$ cat src/rtl/regfile_wb_arbiter.sv
`default_nettype none
// ============================================================================
//  Module   : regfile_wb_arbiter
//  Purpose  : Write-back arbiter in front of the 32x32 register set. It merges
//             the single-cycle ALU path with a FIFO-buffered load/mult path.
//             It emits one registered one-hot write per cycle, keeps
//             write-after-write ordering and bounds starvation of the FIFO.
//  Options  : WB_BYPASS_EN adds a combinational read-bypass port.
//  Revision : 1.0 - initial release
// ============================================================================
module regfile_wb_arbiter #(
    parameter int DEPTH        = 4,
    parameter int STARVE_LIMIT = 8,
    parameter int DATA_W       = 32
) (
    input  logic                   clk,
    input  logic                   clr,
    input  logic                   alu_we,
    input  logic [4:0]             alu_addr,
    input  logic [DATA_W-1:0]      alu_data,
    output logic                   alu_stall,
    input  logic                   ld_valid,
    output logic                   ld_ready,
    input  logic [4:0]             ld_addr,
    input  logic [DATA_W-1:0]      ld_data,
`ifdef WB_BYPASS_EN
    input  logic [4:0]             byp_addr,
    output logic                   byp_hit,
    output logic [DATA_W-1:0]      byp_data,
`endif
    output logic [31:0]            rf_en,
    output logic [DATA_W-1:0]      rf_d,
    output logic [$clog2(DEPTH):0] fifo_count
);

    localparam int c_PW = $clog2(DEPTH);
    localparam int c_CW = c_PW + 1;
    localparam int c_SW = $clog2(STARVE_LIMIT + 1);

    // FIFO storage; r_vld is cleared in place when a newer ALU write supersedes an entry
    logic                r_vld  [DEPTH];
    logic [4:0]          r_addr [DEPTH];
    logic [DATA_W-1:0]   r_data [DEPTH];
    logic [c_PW-1:0]     r_wptr;
    logic [c_PW-1:0]     r_rptr;
    logic [c_CW-1:0]     r_count;
    logic [c_SW-1:0]     r_starve;
    logic [31:0]         r_rf_en;
    logic [DATA_W-1:0]   r_rf_d;

    logic                w_empty;
    logic                w_push;
    logic                w_push_vld;
    logic                w_pop;
    logic                w_alu_acc;
    logic                w_alu_kill;
    logic                w_wr;
    logic [4:0]          w_wr_addr;
    logic [DATA_W-1:0]   w_wr_data;
    logic [c_SW-1:0]     w_starve_nxt;

    assign w_empty    = (r_count == '0);
    assign ld_ready   = (r_count != c_CW'(DEPTH));
    assign alu_stall  = (r_starve == c_SW'(STARVE_LIMIT));
    assign fifo_count = r_count;
    assign rf_en      = r_rf_en;
    assign rf_d       = r_rf_d;

    // Source selection: forced FIFO service, then ALU, then FIFO when idle
    always_comb begin
        w_push       = ld_valid && ld_ready;
        w_alu_acc    = alu_we && !alu_stall;
        w_alu_kill   = w_alu_acc && (alu_addr != 5'd0);
        w_pop        = 1'b0;
        w_wr         = 1'b0;
        w_wr_addr    = alu_addr;
        w_wr_data    = alu_data;
        w_starve_nxt = r_starve;
        // A same-cycle enqueue to the ALU's target is already stale
        w_push_vld   = (ld_addr != 5'd0) && !(w_alu_kill && (ld_addr == alu_addr));

        if (alu_stall) begin
            w_pop = !w_empty;
        end else if (alu_we) begin
            w_wr = (alu_addr != 5'd0);
        end else begin
            w_pop = !w_empty;
        end

        if (w_pop) begin
            w_wr      = r_vld[r_rptr];
            w_wr_addr = r_addr[r_rptr];
            w_wr_data = r_data[r_rptr];
        end

        if (w_pop || w_empty) begin
            w_starve_nxt = '0;
        end else if (!alu_stall) begin
            w_starve_nxt = r_starve + 1'b1;
        end
    end

    // FIFO entry storage with WAW invalidation of matching queued entries
    always_ff @(posedge clk or negedge clr) begin
        if (!clr) begin
            for (int i = 0; i < DEPTH; i++) begin
                r_vld[i]  <= 1'b0;
                r_addr[i] <= '0;
                r_data[i] <= '0;
            end
        end else begin
            for (int i = 0; i < DEPTH; i++) begin
                if (w_alu_kill && (r_addr[i] == alu_addr)) begin
                    r_vld[i] <= 1'b0;
                end
            end
            if (w_push) begin
                r_vld[r_wptr]  <= w_push_vld;
                r_addr[r_wptr] <= ld_addr;
                r_data[r_wptr] <= ld_data;
            end
        end
    end

    // FIFO pointers, occupancy and starvation counter
    always_ff @(posedge clk or negedge clr) begin
        if (!clr) begin
            r_wptr   <= '0;
            r_rptr   <= '0;
            r_count  <= '0;
            r_starve <= '0;
        end else begin
            if (w_push) r_wptr <= r_wptr + 1'b1;
            if (w_pop)  r_rptr <= r_rptr + 1'b1;
            r_count  <= r_count + c_CW'(w_push) - c_CW'(w_pop);
            r_starve <= w_starve_nxt;
        end
    end

    // Registered write port toward the register set; data holds when idle
    always_ff @(posedge clk or negedge clr) begin
        if (!clr) begin
            r_rf_en <= '0;
            r_rf_d  <= '0;
        end else begin
            r_rf_en <= w_wr ? (32'd1 << w_wr_addr) : 32'd0;
            if (w_wr) r_rf_d <= w_wr_data;
        end
    end

`ifdef WB_BYPASS_EN
    // Early visibility of the value about to land in the register set
    always_comb begin
        byp_hit  = r_rf_en[byp_addr] && (byp_addr != 5'd0);
        byp_data = byp_hit ? r_rf_d : '0;
    end
`endif

endmodule
`default_nettype wire

$ cat config.mk
export PLATFORM = ihp-sg13g2
export DESIGN_NAME = regfile_wb_arbiter
export DESIGN_NICKNAME = d
export VERILOG_FILES = /design/src/rtl/regfile_wb_arbiter.sv
export SDC_FILE = /design/constraint.sdc
export NUM_CORES = 1
export LEC_CHECK = 0
export BUFFER_PORTS_ARGS = -buffer_cell sg13g2_buf_2
export CORE_MARGIN = 25
export CORE_UTILIZATION = 57
export CTS_BUF_LIST = sg13g2_buf_4 sg13g2_buf_8 sg13g2_buf_16
export DETAILED_ROUTE_END_ITERATION = 16
export GPL_TIMING_DRIVEN = 0
export PLACE_DENSITY = 0.81
export SLEW_MARGIN = 5
export SYNTH_ARGS = -nofsm -noshare
export SYNTH_HDL_FRONTEND = slang
export SYNTH_SLANG_ARGS = --single-unit
$ cat constraint.sdc
create_clock -name clk -period 1.5 [get_ports clk]
set_input_delay 0.3 -clock clk [delete_from_list [all_inputs] [get_ports clk]]
set_output_delay 0.3 -clock clk [all_outputs]
set_load 0.005 [all_outputs]
$ cat ihp-sg13g2_excerpts/config.mk
# Some lines of ihp-sg13g2/config.mk
# The design's config.mk overrides what is set with ?=.
export DONT_USE_CELLS += \
sg13g2_lgcp_1 \
sg13g2_sighold \
sg13g2_slgcp_1 \
sg13g2_dfrbp_2
export IO_PLACER_V ?= Metal2
export IO_PLACER_H ?= Metal3
export MIN_ROUTING_LAYER    ?= Metal2
export MAX_ROUTING_LAYER    ?= Metal5
$ cat ihp-sg13g2_excerpts/tech.lef
# Some lines of ihp-sg13g2/lef/sg13g2_tech.lef
LAYER Metal2
  TYPE ROUTING ;
  DIRECTION VERTICAL ;
  PITCH 0.48 ;
  WIDTH 0.20 ;
END Metal2
LAYER Metal3
  TYPE ROUTING ;
  DIRECTION HORIZONTAL ;
  PITCH 0.42 ;
  WIDTH 0.20 ;
END Metal3
LAYER Metal4
  TYPE ROUTING ;
  DIRECTION VERTICAL ;
  PITCH 0.48 ;
  WIDTH 0.20 ;
END Metal4
LAYER Metal5
  TYPE ROUTING ;
  DIRECTION HORIZONTAL ;
  PITCH 0.42 ;
  WIDTH 0.20 ;
END Metal5
# Some lines of ihp-sg13g2/lef/sg13g2_stdcell.lef
SITE CoreSite
  CLASS CORE ;
  SIZE 0.48 BY 3.78 ;
END CoreSite
$ cat ihp-sg13g2_excerpts/setRC.tcl
# Some lines of ihp-sg13g2/setRC.tcl
# Resistance in kohm and capacitance in pF, per um of wire. Final timing uses extracted values instead.
set_layer_rc -layer Metal2 -resistance 2.53519E-03 -capacitance 1.69121E-04
set_layer_rc -layer Metal3 -resistance 1.54329E-03 -capacitance 1.82832E-04
set_layer_rc -layer Metal4 -resistance 6.31424E-04 -capacitance 1.66454E-04
set_layer_rc -layer Metal5 -resistance 6.84051E-04 -capacitance 8.57431E-05
set_wire_rc -signal -resistance 2.07259E-03 -capacitance 1.73072E-04
set_wire_rc -clock -resistance 2.48603E-03 -capacitance 1.44812E-04
$ cat ihp-sg13g2_excerpts/cells.lib
/* Parts of the Liberty data used for synthesis and timing (excerpt, values as in the source).
   Cells: for some kinds of gate, the type with the most instances after synthesis (run 1). It also
   covers part of the worst setup path after synthesis (run 1). Delay tables are given for some arcs
   of that path. Other cells, attributes and tables are omitted. */
/* ihp-sg13g2/lib/sg13g2_stdcell_typ_1p20V_25C.lib */
library (sg13g2_stdcell_typ_1p20V_25C) {
  delay_model : table_lookup;
  capacitive_load_unit (1,pf);
  leakage_power_unit : "1pW";
  time_unit : "1ns";
  voltage_unit : "1V";
  input_threshold_pct_fall : 50;
  input_threshold_pct_rise : 50;
  nom_temperature : 25;
  nom_voltage : 1.2;
  output_threshold_pct_fall : 50;
  output_threshold_pct_rise : 50;
  slew_lower_threshold_pct_fall : 20;
  slew_lower_threshold_pct_rise : 20;
  slew_upper_threshold_pct_fall : 80;
  slew_upper_threshold_pct_rise : 80;
  operating_conditions (sg13g2_stdcell_typ_1p20V_25C) {
    process : 1;
    temperature : 25;
    voltage : 1.2;
  }
  lu_table_template (TIMING_DELAY_7x7ds1) {
    variable_1 : input_net_transition;
    variable_2 : total_output_net_capacitance;
  }
  cell (sg13g2_buf_8) {
    area : 23.5872;
    pin (X) {
      direction : "output";
      function : "A";
      max_capacitance : 2.4;
      timing () {
        related_pin : "A";
        timing_sense : positive_unate;
        timing_type : combinational;
        cell_fall (TIMING_DELAY_7x7ds1) {
          index_1 ("0.0186, 0.0966, 0.174, 0.3294, 0.6408, 1.263, 2.5074");
          index_2 ("0.001, 0.1872, 0.312, 0.5184, 0.864, 1.44, 2.4");
          values ( \
            "0.0630408, 0.128584, 0.164302, 0.222447, 0.319423, 0.480942, 0.749679", \
            "0.100198, 0.166951, 0.202729, 0.260967, 0.357986, 0.519298, 0.787991", \
            "0.124937, 0.193854, 0.229647, 0.287936, 0.384826, 0.546217, 0.814808", \
            "0.160674, 0.234479, 0.270332, 0.328381, 0.425315, 0.58644, 0.855168", \
            "0.209615, 0.292884, 0.329405, 0.386781, 0.483137, 0.643491, 0.912004", \
            "0.270826, 0.368124, 0.405768, 0.465241, 0.5607, 0.720198, 0.98756", \
            "0.347584, 0.465706, 0.509064, 0.569767, 0.666411, 0.82741, 1.09411" \
          );
        }
      }
    }
    pin (A) {
      direction : "input";
      capacitance : 0.00856578;
    }
  }
  cell (sg13g2_dfrbpq_1) {
    area : 48.9888;
    cell_leakage_power : 510.516;
    pin (Q) {
      direction : "output";
      function : "IQ";
      max_capacitance : 0.3;
    }
    pin (CLK) {
      direction : "input";
      capacitance : 0.00276968;
    }
    pin (D) {
      direction : "input";
      capacitance : 0.00141962;
    }
    pin (RESET_B) {
      direction : "input";
      capacitance : 0.00508666;
    }
    ff (IQ,IQN) {
      clear : "RESET_B'";
      clocked_on : "CLK";
      next_state : "D";
    }
  }
  cell (sg13g2_mux2_1) {
    area : 18.144;
    cell_leakage_power : 246.339;
    pin (X) {
      direction : "output";
      function : "(!S*A0)+(S*A1)";
      max_capacitance : 0.3;
    }
    pin (A0) {
      direction : "input";
      capacitance : 0.00278055;
    }
    pin (A1) {
      direction : "input";
      capacitance : 0.00288461;
    }
    pin (S) {
      direction : "input";
      capacitance : 0.00505031;
    }
  }
  cell (sg13g2_nor2_1) {
    area : 7.2576;
    cell_leakage_power : 82.9235;
    pin (Y) {
      direction : "output";
      function : "!(A+B)";
      max_capacitance : 0.3;
    }
    pin (A) {
      direction : "input";
      capacitance : 0.00304068;
    }
    pin (B) {
      direction : "input";
      capacitance : 0.00291906;
    }
  }
  cell (sg13g2_nor3_1) {
    area : 9.072;
    pin (Y) {
      direction : "output";
      function : "!(A+B+C)";
      max_capacitance : 0.3;
      timing () {
        related_pin : "A";
        timing_sense : negative_unate;
        timing_type : combinational;
        cell_rise (TIMING_DELAY_7x7ds1) {
          index_1 ("0.0186, 0.0966, 0.174, 0.3294, 0.6408, 1.263, 2.5074");
          index_2 ("0.001, 0.0234, 0.039, 0.0648, 0.108, 0.18, 0.3");
          values ( \
            "0.0767666, 0.275602, 0.412142, 0.637529, 1.01487, 1.64369, 2.69153", \
            "0.10234, 0.302984, 0.439952, 0.666129, 1.04405, 1.67329, 2.72087", \
            "0.117871, 0.324683, 0.461865, 0.68812, 1.06613, 1.6956, 2.74491", \
            "0.138629, 0.36402, 0.503558, 0.730314, 1.10864, 1.73853, 2.78774", \
            "0.162883, 0.429912, 0.579687, 0.813857, 1.19485, 1.82446, 2.87327", \
            "0.189889, 0.530382, 0.701577, 0.958264, 1.3575, 1.99605, 3.04455", \
            "0.23146, 0.67351, 0.885641, 1.18532, 1.63072, 2.31122, 3.38852" \
          );
        }
      }
    }
    pin (A) {
      direction : "input";
      capacitance : 0.00301098;
    }
    pin (B) {
      direction : "input";
      capacitance : 0.00302226;
    }
    pin (C) {
      direction : "input";
      capacitance : 0.00289876;
    }
  }
  cell (sg13g2_xor2_1) {
    area : 14.5152;
    cell_leakage_power : 184.817;
    pin (X) {
      direction : "output";
      function : "(A^B)";
      max_capacitance : 0.3;
    }
    pin (A) {
      direction : "input";
      capacitance : 0.00574527;
    }
    pin (B) {
      direction : "input";
      capacitance : 0.00513561;
    }
  }
}
## Cells and area after synthesis (run 1), for the excerpt's cell types

Cells by type:

| cell type | number | total area (um2) |
|---|---|---|
| dfrbpq_1 | 227 | 11120.5 |
| mux2_1 | 214 | 3882.8 |
| nor2_1 | 26 | 188.7 |
| xor2_1 | 18 | 261.3 |
| buf_8 | 14 | 330.2 |
| nor3_1 | 10 | 90.7 |
| types not in the excerpt (25) | 205 | 3200.5 |
| all cells | 714 | 19074.6 |

## Cell delays on the worst setup path before layout (run 1)

OpenSTA, ideal clock, no wires.

| launch | value |
|---|---|
| path kind | input to register |
| arrival at the input port | 0.3000 ns |

Arc by arc:

| cell type | timing arc | edges | input slew (ns) | fanout | output load (pF) | cell delay (ns) | arrival at the output (ns) |
|---|---|---|---|---|---|---|---|
| buf_8 | A -> X | fall -> fall | 0.0000 | 10 | 0.0420 | 0.0686 | 0.3686 |
| nor3_1 | A -> Y | fall -> rise | 0.0306 | 1 | 0.0031 | 0.0992 | 0.4678 |
| a221oi_1 | B2 -> Y | rise -> fall | 0.0796 | 1 | 0.0026 | 0.0805 | 0.5483 |
| buf_2 | A -> X | fall -> fall | 0.0723 | 7 | 0.0226 | 0.1154 | 0.6638 |
| a21oi_2 | B1 -> Y | fall -> rise | 0.0482 | 5 | 0.0194 | 0.1064 | 0.7702 |
| buf_2 | A -> X | rise -> rise | 0.1084 | 10 | 0.0510 | 0.1745 | 0.9446 |
| mux2_1 | S -> X | rise -> fall | 0.1130 | 1 | 0.0014 | 0.1778 | 1.1224 |

| end of the path | value |
|---|---|
| arrival | 1.1224 ns |
| required time | 1.3782 ns |
| path slack | 0.2558 ns |

==> flow_summary.yaml, run 1 <==
global_route:
  grt_use_metal3: 0.1432
  antenna_found_initial: 0
  grt.busiest_layer: "Metal2"
  use_metal4: 0.0003203
  grt_pass1_vias: 7127
  grtUsageTotal: 0.08931
  grt_pass1_wl_mm: 55.14
  metal2_usage: 0.2219
  grt_max_degree: 9
  gr-total-overflow: 0
flow_run:
  maxCapViolCount: 0
drt:
  drt-initial-drc-count: 257
  wl_metal4_um: 604
  wirelength_metal2_mm: 20.19
  routedWlPerCell_um: 38.13
  avgViaCountPerCell: 6.658
  route.detailed.drc: 0
  ant_nets: 0
  dr.pass1.iters: 4
  dr_wl_metal3_mm: 16.42
  route.vias.total: 6498
  wl_mm: 37.22
floorplanning:
  core-area_mm2: 0.03309
  die_h_um: 232.9
  die_area_mm2: 0.05426
  start_util: 0.5764
  num_tap_cells: 0
  fp-row-count: 48
  ios: 147
  die_w_um: 232.9
critical_path:
  path_class: "register to register"
  crit_cells: 9
  r2r_slack_ns: 0.05
  r2r-end: "rf_en[11]"
  critPathCaptureType: "register"
  crit_start: "r_rptr[1]"
  cp_slowest_cell: "mux4_1"
  r2r-start: "r_rptr[1]"
  critPathLaunchType: "register"
  rr_worst_depth: 9
  crit_buf_inv: 5
  cp.arrival_ns: 1.61
  cp_cell_sequence: "buf_8, buf_4, buf_4, mux4_1, inv_1, nand4_1, a22oi_1, buf_2, nor2b_1"
  cp_top_family: "buffers and inverters"
  crit_top_cell: "buf_4"
  critPathMaxFanout: 8
  cp.required_ns: 1.67
  setup.worst_path.end: "rf_en[11]"
  slowest_delay_ns: 0.21
timing:
  worst_slew_pin_slew_ns: 0.2867
  period_share: 0.9647
  finalWorstSetupSlack_ns: 0.05294
  tns_ns: 0
  setup_violations: 0
  drv_slew: 0
  hold_violations: 0
  fmax_mhz: 691.1
  slew_headroom: 0.8857
  drv_fanout: 0
  clock-skew-final_ns: 0.01032
  timing.final.crit_period_ns: 1.447
placement:
  place_hpwl_mm: 27.97
  pre_cts_ws_ns: -0.6279
  place_congestion: 0.5555
  port_buffers: 136
cts:
  cts_hold_buf: 0
  htree_levels: 3
  clock_sink_count: 227
  clk_path_buf_depth: 3
  root_buffer: "buf_8"
  cts_buffers: 38
  clkLatencyLatePin_ns: 0.29
  path_clk_slew_ns: 0.02
  cts_tree: "built"
power_and_ir_drop:
  power_mw: 25.72
  leakage_nw: 847.7
  powerDensity_mw_per_mm2: 1122
  vdd_drop_max_mv: 11.01
run_status:
  status: "finished clean"
finish:
  diodes: 0
  layout.nets: 1052
  synthToLayoutAreaGrowth_pct: 20.20
  drive_gt1_frac: 0.2725
  fillers: 1355
yosys:
  ys_ff_latch: 227
  yosysTopAreaCell: "dfrbpq_1"
  ys.flop_type: "dfrbpq_1"
  yosysSeqAreaShare: 0.5830
  synth_area_mm2: 0.01907
  synth_cells: 714
  synth_cell_type_count: 31
  syn_nets: 792
  yosys_warnings: 1
  avgSynthCellArea_um2: 26.72
  yosysMostFrequentCell: "dfrbpq_1"
  synth_area_leaders: "dfrbpq_1, mux2_1, mux4_1"
  synth_top_area_frac: 0.5830
  synth_common_cells: "dfrbpq_1, mux2_1, mux4_1"
hold_path:
  hold_class: "input port to register"
placed cells by master, fill, tap and decap left out, types with 15 or more instances in the layout:
master / synthesis / routed
and2_1: 17 / 17
buf_1: 16 / 66
buf_16: 2 / 36
buf_2: 17 / 165
buf_4: 10 / 22
buf_8: 14 / 32
dfrbpq_1: 227 / 225
mux2_1: 214 / 214
mux4_1: 38 / 38
nor2_1: 26 / 25
xnor2_1: 15 / 15
xor2_1: 18 / 18
area by class of cell:
class                   instances  area, um2  area share
inverters                       9      50.80    0.002216
multi-input cells             419       7071      0.3084
clock buffers                  42       1709     0.07454
plain buffers                  57      832.8     0.03632
flip-flops and latches        227      11120      0.4852
repair buffers                222       2141     0.09338
worst min path at each step:
stage,slack (ns),cells after the start,to,from
2_1_floorplan,0.27,2,r_vld[1],r_vld[1]
3_5_place_dp,0.28,2,r_vld[1],r_vld[1]
5_1_grt,0.19,2,r_data[70],ld_data[6]
6_report,0.22,2,r_data[102],ld_data[6]
3_3_place_gp,0.28,2,r_vld[2],r_vld[2]
4_1_cts,0.20,2,r_data[102],ld_data[6]
power breakdown:
group	total (mW)	switching (mW)	internal (mW)
sequential	12.9	1.02	11.9
combinational	7.38	2.76	4.62
clock	5.39	1.76	3.63
routing by layer:
layer | part of all wire | up-vias
Metal1 | - | 3319
Metal2 | 0.54 | 3090
Metal3 | 0.44 | 89
Metal4 | 0.016 | 0
Metal5 | 0 | -
through the flow:
step	cell area [um2]	utilization	cells	hold slack (ns)
3_3_place_gp	20310	0.6137	850	0.2773
4_1_cts	22760	0.6877	970	0.2014
5_1_grt	22930	0.6928	976	0.1941
3_5_place_dp	20850	0.6301	925	0.2828
6_report	22930	0.6928	976	0.2249
2_1_floorplan	19070	-	714	0.2663
flip-flops by register name (all words and copies together), names as in the netlist:
name and count:
r_wptr 2, r_starve 4, r_rptr 2, r_addr 20, r_data 128, rf_en 32, fifo_count 3, r_vld 4
rf_d 32
repair_timing:
item / in CTS / in global routing
endpoints found under the setup margin: 178 / 152
setup buffers: 4 / 7
pin swaps: 3 / 8
resized for setup: 42 / 21
cell families after synthesis:
| kind of cell | count (synthesis) | synth area share |
|---|---|---|
| AOI/OAI and AO/OA | 29 | 0.01673 |
| muxes | 252 | 0.2795 |
| and+or+nand+nor | 105 | 0.04918 |
| buffers and inverters | 68 | 0.04651 |
| DFF | 227 | 0.5830 |
| xor gates and xnor gates | 33 | 0.02511 |
(Power assumes the default switching activity.)
==> inputs of run 2 (changes only) <==
--- a/config.mk
+++ b/config.mk
@@ -7,11 +7,11 @@
 export LEC_CHECK = 0
 export BUFFER_PORTS_ARGS = -buffer_cell sg13g2_buf_2
 export CORE_MARGIN = 25
-export CORE_UTILIZATION = 57
+export CORE_UTILIZATION = 41
 export CTS_BUF_LIST = sg13g2_buf_4 sg13g2_buf_8 sg13g2_buf_16
 export DETAILED_ROUTE_END_ITERATION = 16
 export GPL_TIMING_DRIVEN = 0
-export PLACE_DENSITY = 0.81
+export SKIP_LAST_GASP = 1
 export SLEW_MARGIN = 5
 export SYNTH_ARGS = -nofsm -noshare
 export SYNTH_HDL_FRONTEND = slang
==> flow_summary.yaml, run 2 (synthesis gave the netlist of run 1 again) <==
run_status:
  status: "finished clean"
placement:
  pre_cts_ws_ns: -0.6734
  dpl_cell_area_mm2: 0.02087
  place_hpwl_mm: 29.74
  place_congestion: 0.5297
  port_buffers: 136
power_and_ir_drop:
  vdd_drop_max_mv: 9.694
  power_mw: 25.77
  powerDensity_mw_per_mm2: 1116
  leakage_nw: 1608
hold_path:
  hold_class: "input port to register"
cts:
  clock_sink_count: 227
  htree_levels: 3
  root_buffer: "buf_8"
  clk_path_buf_depth: 3
  clkLatencyLatePin_ns: 0.29
  cts_tree: "built"
  path_clk_slew_ns: 0.02
  cts_buffers: 38
global_route:
  gr-total-overflow: 0
  grtUsageTotal: 0.07134
  grt_pass1_vias: 7270
  grt_pass1_wl_mm: 56.04
  antenna_found_initial: 0
  grt_max_degree: 9
drt:
  wl_mm: 38.64
  route.vias.total: 6406
  dr.pass1.iters: 4
  routedWlPerCell_um: 39.35
  wl_metal4_um: 237
  ant_nets: 0
  drt-initial-drc-count: 248
  route.detailed.drc: 0
  wirelength_metal2_mm: 19.34
  avgViaCountPerCell: 6.523
  dr_wl_metal3_mm: 19.06
finish:
  fin_util: 0.5073
  drive_gt1_frac: 0.2790
  diodes: 0
  largest_reg_flops: 128
  layout_common_cells: "dfrbpq_1, mux2_1, buf_2"
  fillers: 2359
  layout.nets: 1058
  regMostFlops: "r_data"
  synthToLayoutAreaGrowth_pct: 21.07
  final_area_mm2: 0.02309
  layout_commonest_cell: "dfrbpq_1"
critical_path:
  critPathMaxFanout: 8
  cp.arrival_ns: 1.60
  cp.required_ns: 1.67
  critPathCaptureType: "register"
  critPathLaunchType: "register"
  path_class: "register to register"
timing:
  period_share: 0.9538
  setup_violations: 0
  drv_fanout: 0
  clock-skew-final_ns: 0.004643
  finalWorstSetupSlack_ns: 0.06925
  hold-worst-slack_ns: 0.2282
  timing.final.crit_period_ns: 1.431
  worst_slew_pin_slew_ns: 0.2599
  drv_slew: 0
  fmax_mhz: 698.9
  hold_violations: 0
  slew_headroom: 0.8964
floorplanning:
  num_tap_cells: 0
  ios: 147
  fp-row-count: 56
  die_w_um: 265.7
  die_h_um: 265.7
  core-area_mm2: 0.04552
  die_area_mm2: 0.07059
  start_util: 0.4190
flow_run:
  maxCapViolCount: 0
run 2: cell types whose count changed in the layout (fill, tap and decap cells not counted):
cell | before | now
buf_8 | 32 | 43
buf_1 | 66 | 63
buf_4 | 22 | 19
buf_2 | 165 | 167
buf_16 | 36 | 35
dfrbpq_1 | 225 | 226
dfrbpq_2 | 2 | 1
run 2: metrics by stage:
stage               setup TNS [ns]  std cells
global route              -0.05477        982
floorplan                        0        714
finish                           0        982
CTS                        -0.2755        975
global placement           -402.40        850
detailed placement          -59.43        927
run 2: final timing paths:
check,slack [ns],endpoint,start,cells past startpoint
worst max-delay path,0.07,r_addr[13],fifo_count[0],10
worst min-delay path,0.23,r_data[81],ld_data[17],2
worst max register to register,0.07,r_addr[13],fifo_count[0],10
worst min register to register,0.30,r_vld[0],r_vld[0],2
max in group asynchronous,0.17,rf_en[2],clr,7
min in group asynchronous,0.49,rf_d[25],clr,3
run 2: power breakdown:
part	switching [mW]	internal [mW]
Combinational	2.76	4.72
Clock	1.77	3.63
Sequential	0.952	11.9
run 2: final cells by class:
cell class	count	area, um2	share of cell area
clock buffer	42	1709	0.07401
multi-input combinational	419	7071	0.3062
timing repair buffer	228	2273	0.09844
buffer	57	867.3	0.03755
inverter	9	50.80	0.002200
sequential	227	11120	0.4816
run 2: repair_timing:
item                                    4_1_cts  5_1_grt
pin swaps                                     4        5
endpoints found under the setup margin      199      156
gates resized for setup                      59       25
hold buffers                                  0        0
setup buffers                                 8        7
run 2: critical path: stages, from the launching register on:
cell and delay (ns):
dfrbpq_1 0.18, buf_8 0.09, nor2_2 0.07, a21oi_2 0.11, buf_1 0.10, buf_1 0.11
nand3_1 0.06, buf_1 0.12, buf_2 0.14, buf_4 0.16, mux2_1 0.17
run 2: metal layers:
metal,up-vias,part of all wire,GRT usage
Metal1,3313,-,-
Metal2,3027,0.50,0.1605
Metal3,64,0.49,0.1277
Metal4,2,0.0061,0
Metal5,-,0.000078,0
==> inputs of run 3 (changes only) <==
--- a/config.mk
+++ b/config.mk
@@ -6,11 +6,14 @@
 export NUM_CORES = 1
 export LEC_CHECK = 0
 export BUFFER_PORTS_ARGS = -buffer_cell sg13g2_buf_2
+export CELL_PAD_IN_SITES_DETAIL_PLACEMENT = 0
+export CELL_PAD_IN_SITES_GLOBAL_PLACEMENT = 2
 export CORE_MARGIN = 25
 export CORE_UTILIZATION = 41
 export CTS_BUF_LIST = sg13g2_buf_4 sg13g2_buf_8 sg13g2_buf_16
 export DETAILED_ROUTE_END_ITERATION = 16
 export GPL_TIMING_DRIVEN = 0
+export PLACE_DENSITY_LB_ADDON = 0.1
 export SKIP_LAST_GASP = 1
 export SLEW_MARGIN = 5
 export SYNTH_ARGS = -nofsm -noshare
==> flow_summary.yaml, run 3 (synthesis gave the netlist of run 1 again) <==
finish:
  fin_util: 0.5053
  layout_commonest_cell: "dfrbpq_1"
  synthToLayoutAreaGrowth_pct: 20.58
  regArea_mm2: 0.01113
  largest_reg_flops: 128
  multi_input_area_mm2: 0.007071
  layout.nets: 1055
  final_area_mm2: 0.02300
  fillers: 2398
  drive_gt1_frac: 0.2748
  regMostFlops: "r_data"
  diodes: 0
  layout_common_cells: "dfrbpq_1, mux2_1, buf_2"
critical_path:
  critPathCaptureType: "register"
  cp_cell_sequence: "buf_8, buf_4, buf_4, mux4_1, inv_1, nand4_1, a22oi_1, buf_2, nor2b_1"
  crit_top_cell: "buf_4"
  path_class: "register to register"
  cp.arrival_ns: 1.63
  critPathLaunchType: "register"
  critPathMaxFanout: 8
  cp.required_ns: 1.66
  cp_slowest_cell: "mux4_1"
  slowest_delay_ns: 0.21
global_route:
  grt_max_degree: 9
  grtUsageTotal: 0.07433
  gr-total-overflow: 0
  grt_pass1_wl_mm: 58.20
  grt_pass1_vias: 7240
  antenna_found_initial: 0
power_and_ir_drop:
  vdd_drop_max_mv: 13.26
  leakage_nw: 1606
  powerDensity_mw_per_mm2: 1123
floorplanning:
  die_h_um: 265.7
  core-area_mm2: 0.04552
  num_tap_cells: 0
  ios: 147
  start_util: 0.4190
  fp-row-count: 56
  die_w_um: 265.7
  die_area_mm2: 0.07059
timing:
  timing.final.crit_period_ns: 1.463
  worst_slew_pin_slew_ns: 0.3147
  slew_headroom: 0.8745
  drv_slew: 0
  clock-skew-final_ns: 0.004718
  setup_violations: 0
  drv_fanout: 0
  hold_violations: 0
  fmax_mhz: 683.6
  tns_ns: 0
  period_share: 0.9752
flow_run:
  maxCapViolCount: 0
cts:
  root_buffer: "buf_8"
  clk_path_buf_depth: 3
  htree_levels: 3
  cts_hold_buf: 0
  path_clk_slew_ns: 0.03
  cts_tree: "built"
  cts_buffers: 38
  clock_sink_count: 227
  clkLatencyLatePin_ns: 0.29
drt:
  wl_mm: 40.22
  avgViaCountPerCell: 6.537
  ant_nets: 0
  route.detailed.drc: 0
  dr.pass1.iters: 4
  routedWlPerCell_um: 41.08
  drt-initial-drc-count: 264
  route.vias.total: 6400
placement:
  port_buffers: 136
  place_congestion: 0.5018
  place_hpwl_mm: 31.29
  dpl_cell_area_mm2: 0.02085
run_status:
  status: "finished clean"
hold_path:
  hold_class: "input port to register"
## run 3: layer usage
layer / wire length, um / vias up / global-route usage
Metal4: 630 / 2 / 0.0006160
Metal3: 17970 / 75 / 0.1207
Metal5: 4 / - / 0
Metal2: 21610 / 2996 / 0.1822
Metal1: - / 3327 / -
## run 3: timing repair
item / CTS / global route
setup endpoints to repair: 191 / 134
pin swaps: 5 / 5
setup buffers: 10 / 5
gates resized for setup: 58 / 15
cloned: 0 / 0
## run 3: through the flow
step                      power (mW)  instances  setup WS (ns)  hold WS (ns)
after global routing           26.93        979       -0.04274        0.1901
after CTS                      25.91        975       0.001258        0.1945
after floorplan                17.90        714         0.2558        0.2663
after global placement         19.83        850         -1.693        0.2769
final                          25.82        979        0.03723        0.2251
after detailed placement       20.22        924        -0.7168        0.2815
## run 3: power breakdown
group / internal (mW) / switching [mW]
clock network: 3.63 / 1.79
registers: 11.9 / 0.990
logic: 4.67 / 2.80
total: 20.2 / 5.58
## run 3: worst max-delay path, delay by kind of cell, from the launching register on
kind	cells	cell delay [ns]
flip-flops	1	0.19
AND/OR/NAND/NOR	2	0.28
multiplexers	1	0.21
buffers and inverters	5	0.51
AO/OA/AOI/OAI	1	0.14
## run 3: area by class of cell
type,instances,share of cell area
Sequential cell,227,0.4838
Inverter,9,0.002209
Timing Repair Buffer,225,0.09647
Buffer,57,0.03581
Multi-Input combinational cell,419,0.3074
Clock buffer,42,0.07431
## run 3: final timing paths
check                            start          end  slack, ns  cells after the start
max                          r_rptr[1]    rf_en[11]       0.04                      9
min                        ld_data[20]   r_data[84]       0.23                      2
max reg2reg                  r_rptr[1]    rf_en[11]       0.04                      9
min reg2reg                r_starve[0]  r_starve[0]       0.29                      1
max in group asynchronous          clr   r_data[62]       0.25                      5
min in group asynchronous          clr   r_data[79]       0.41                      2
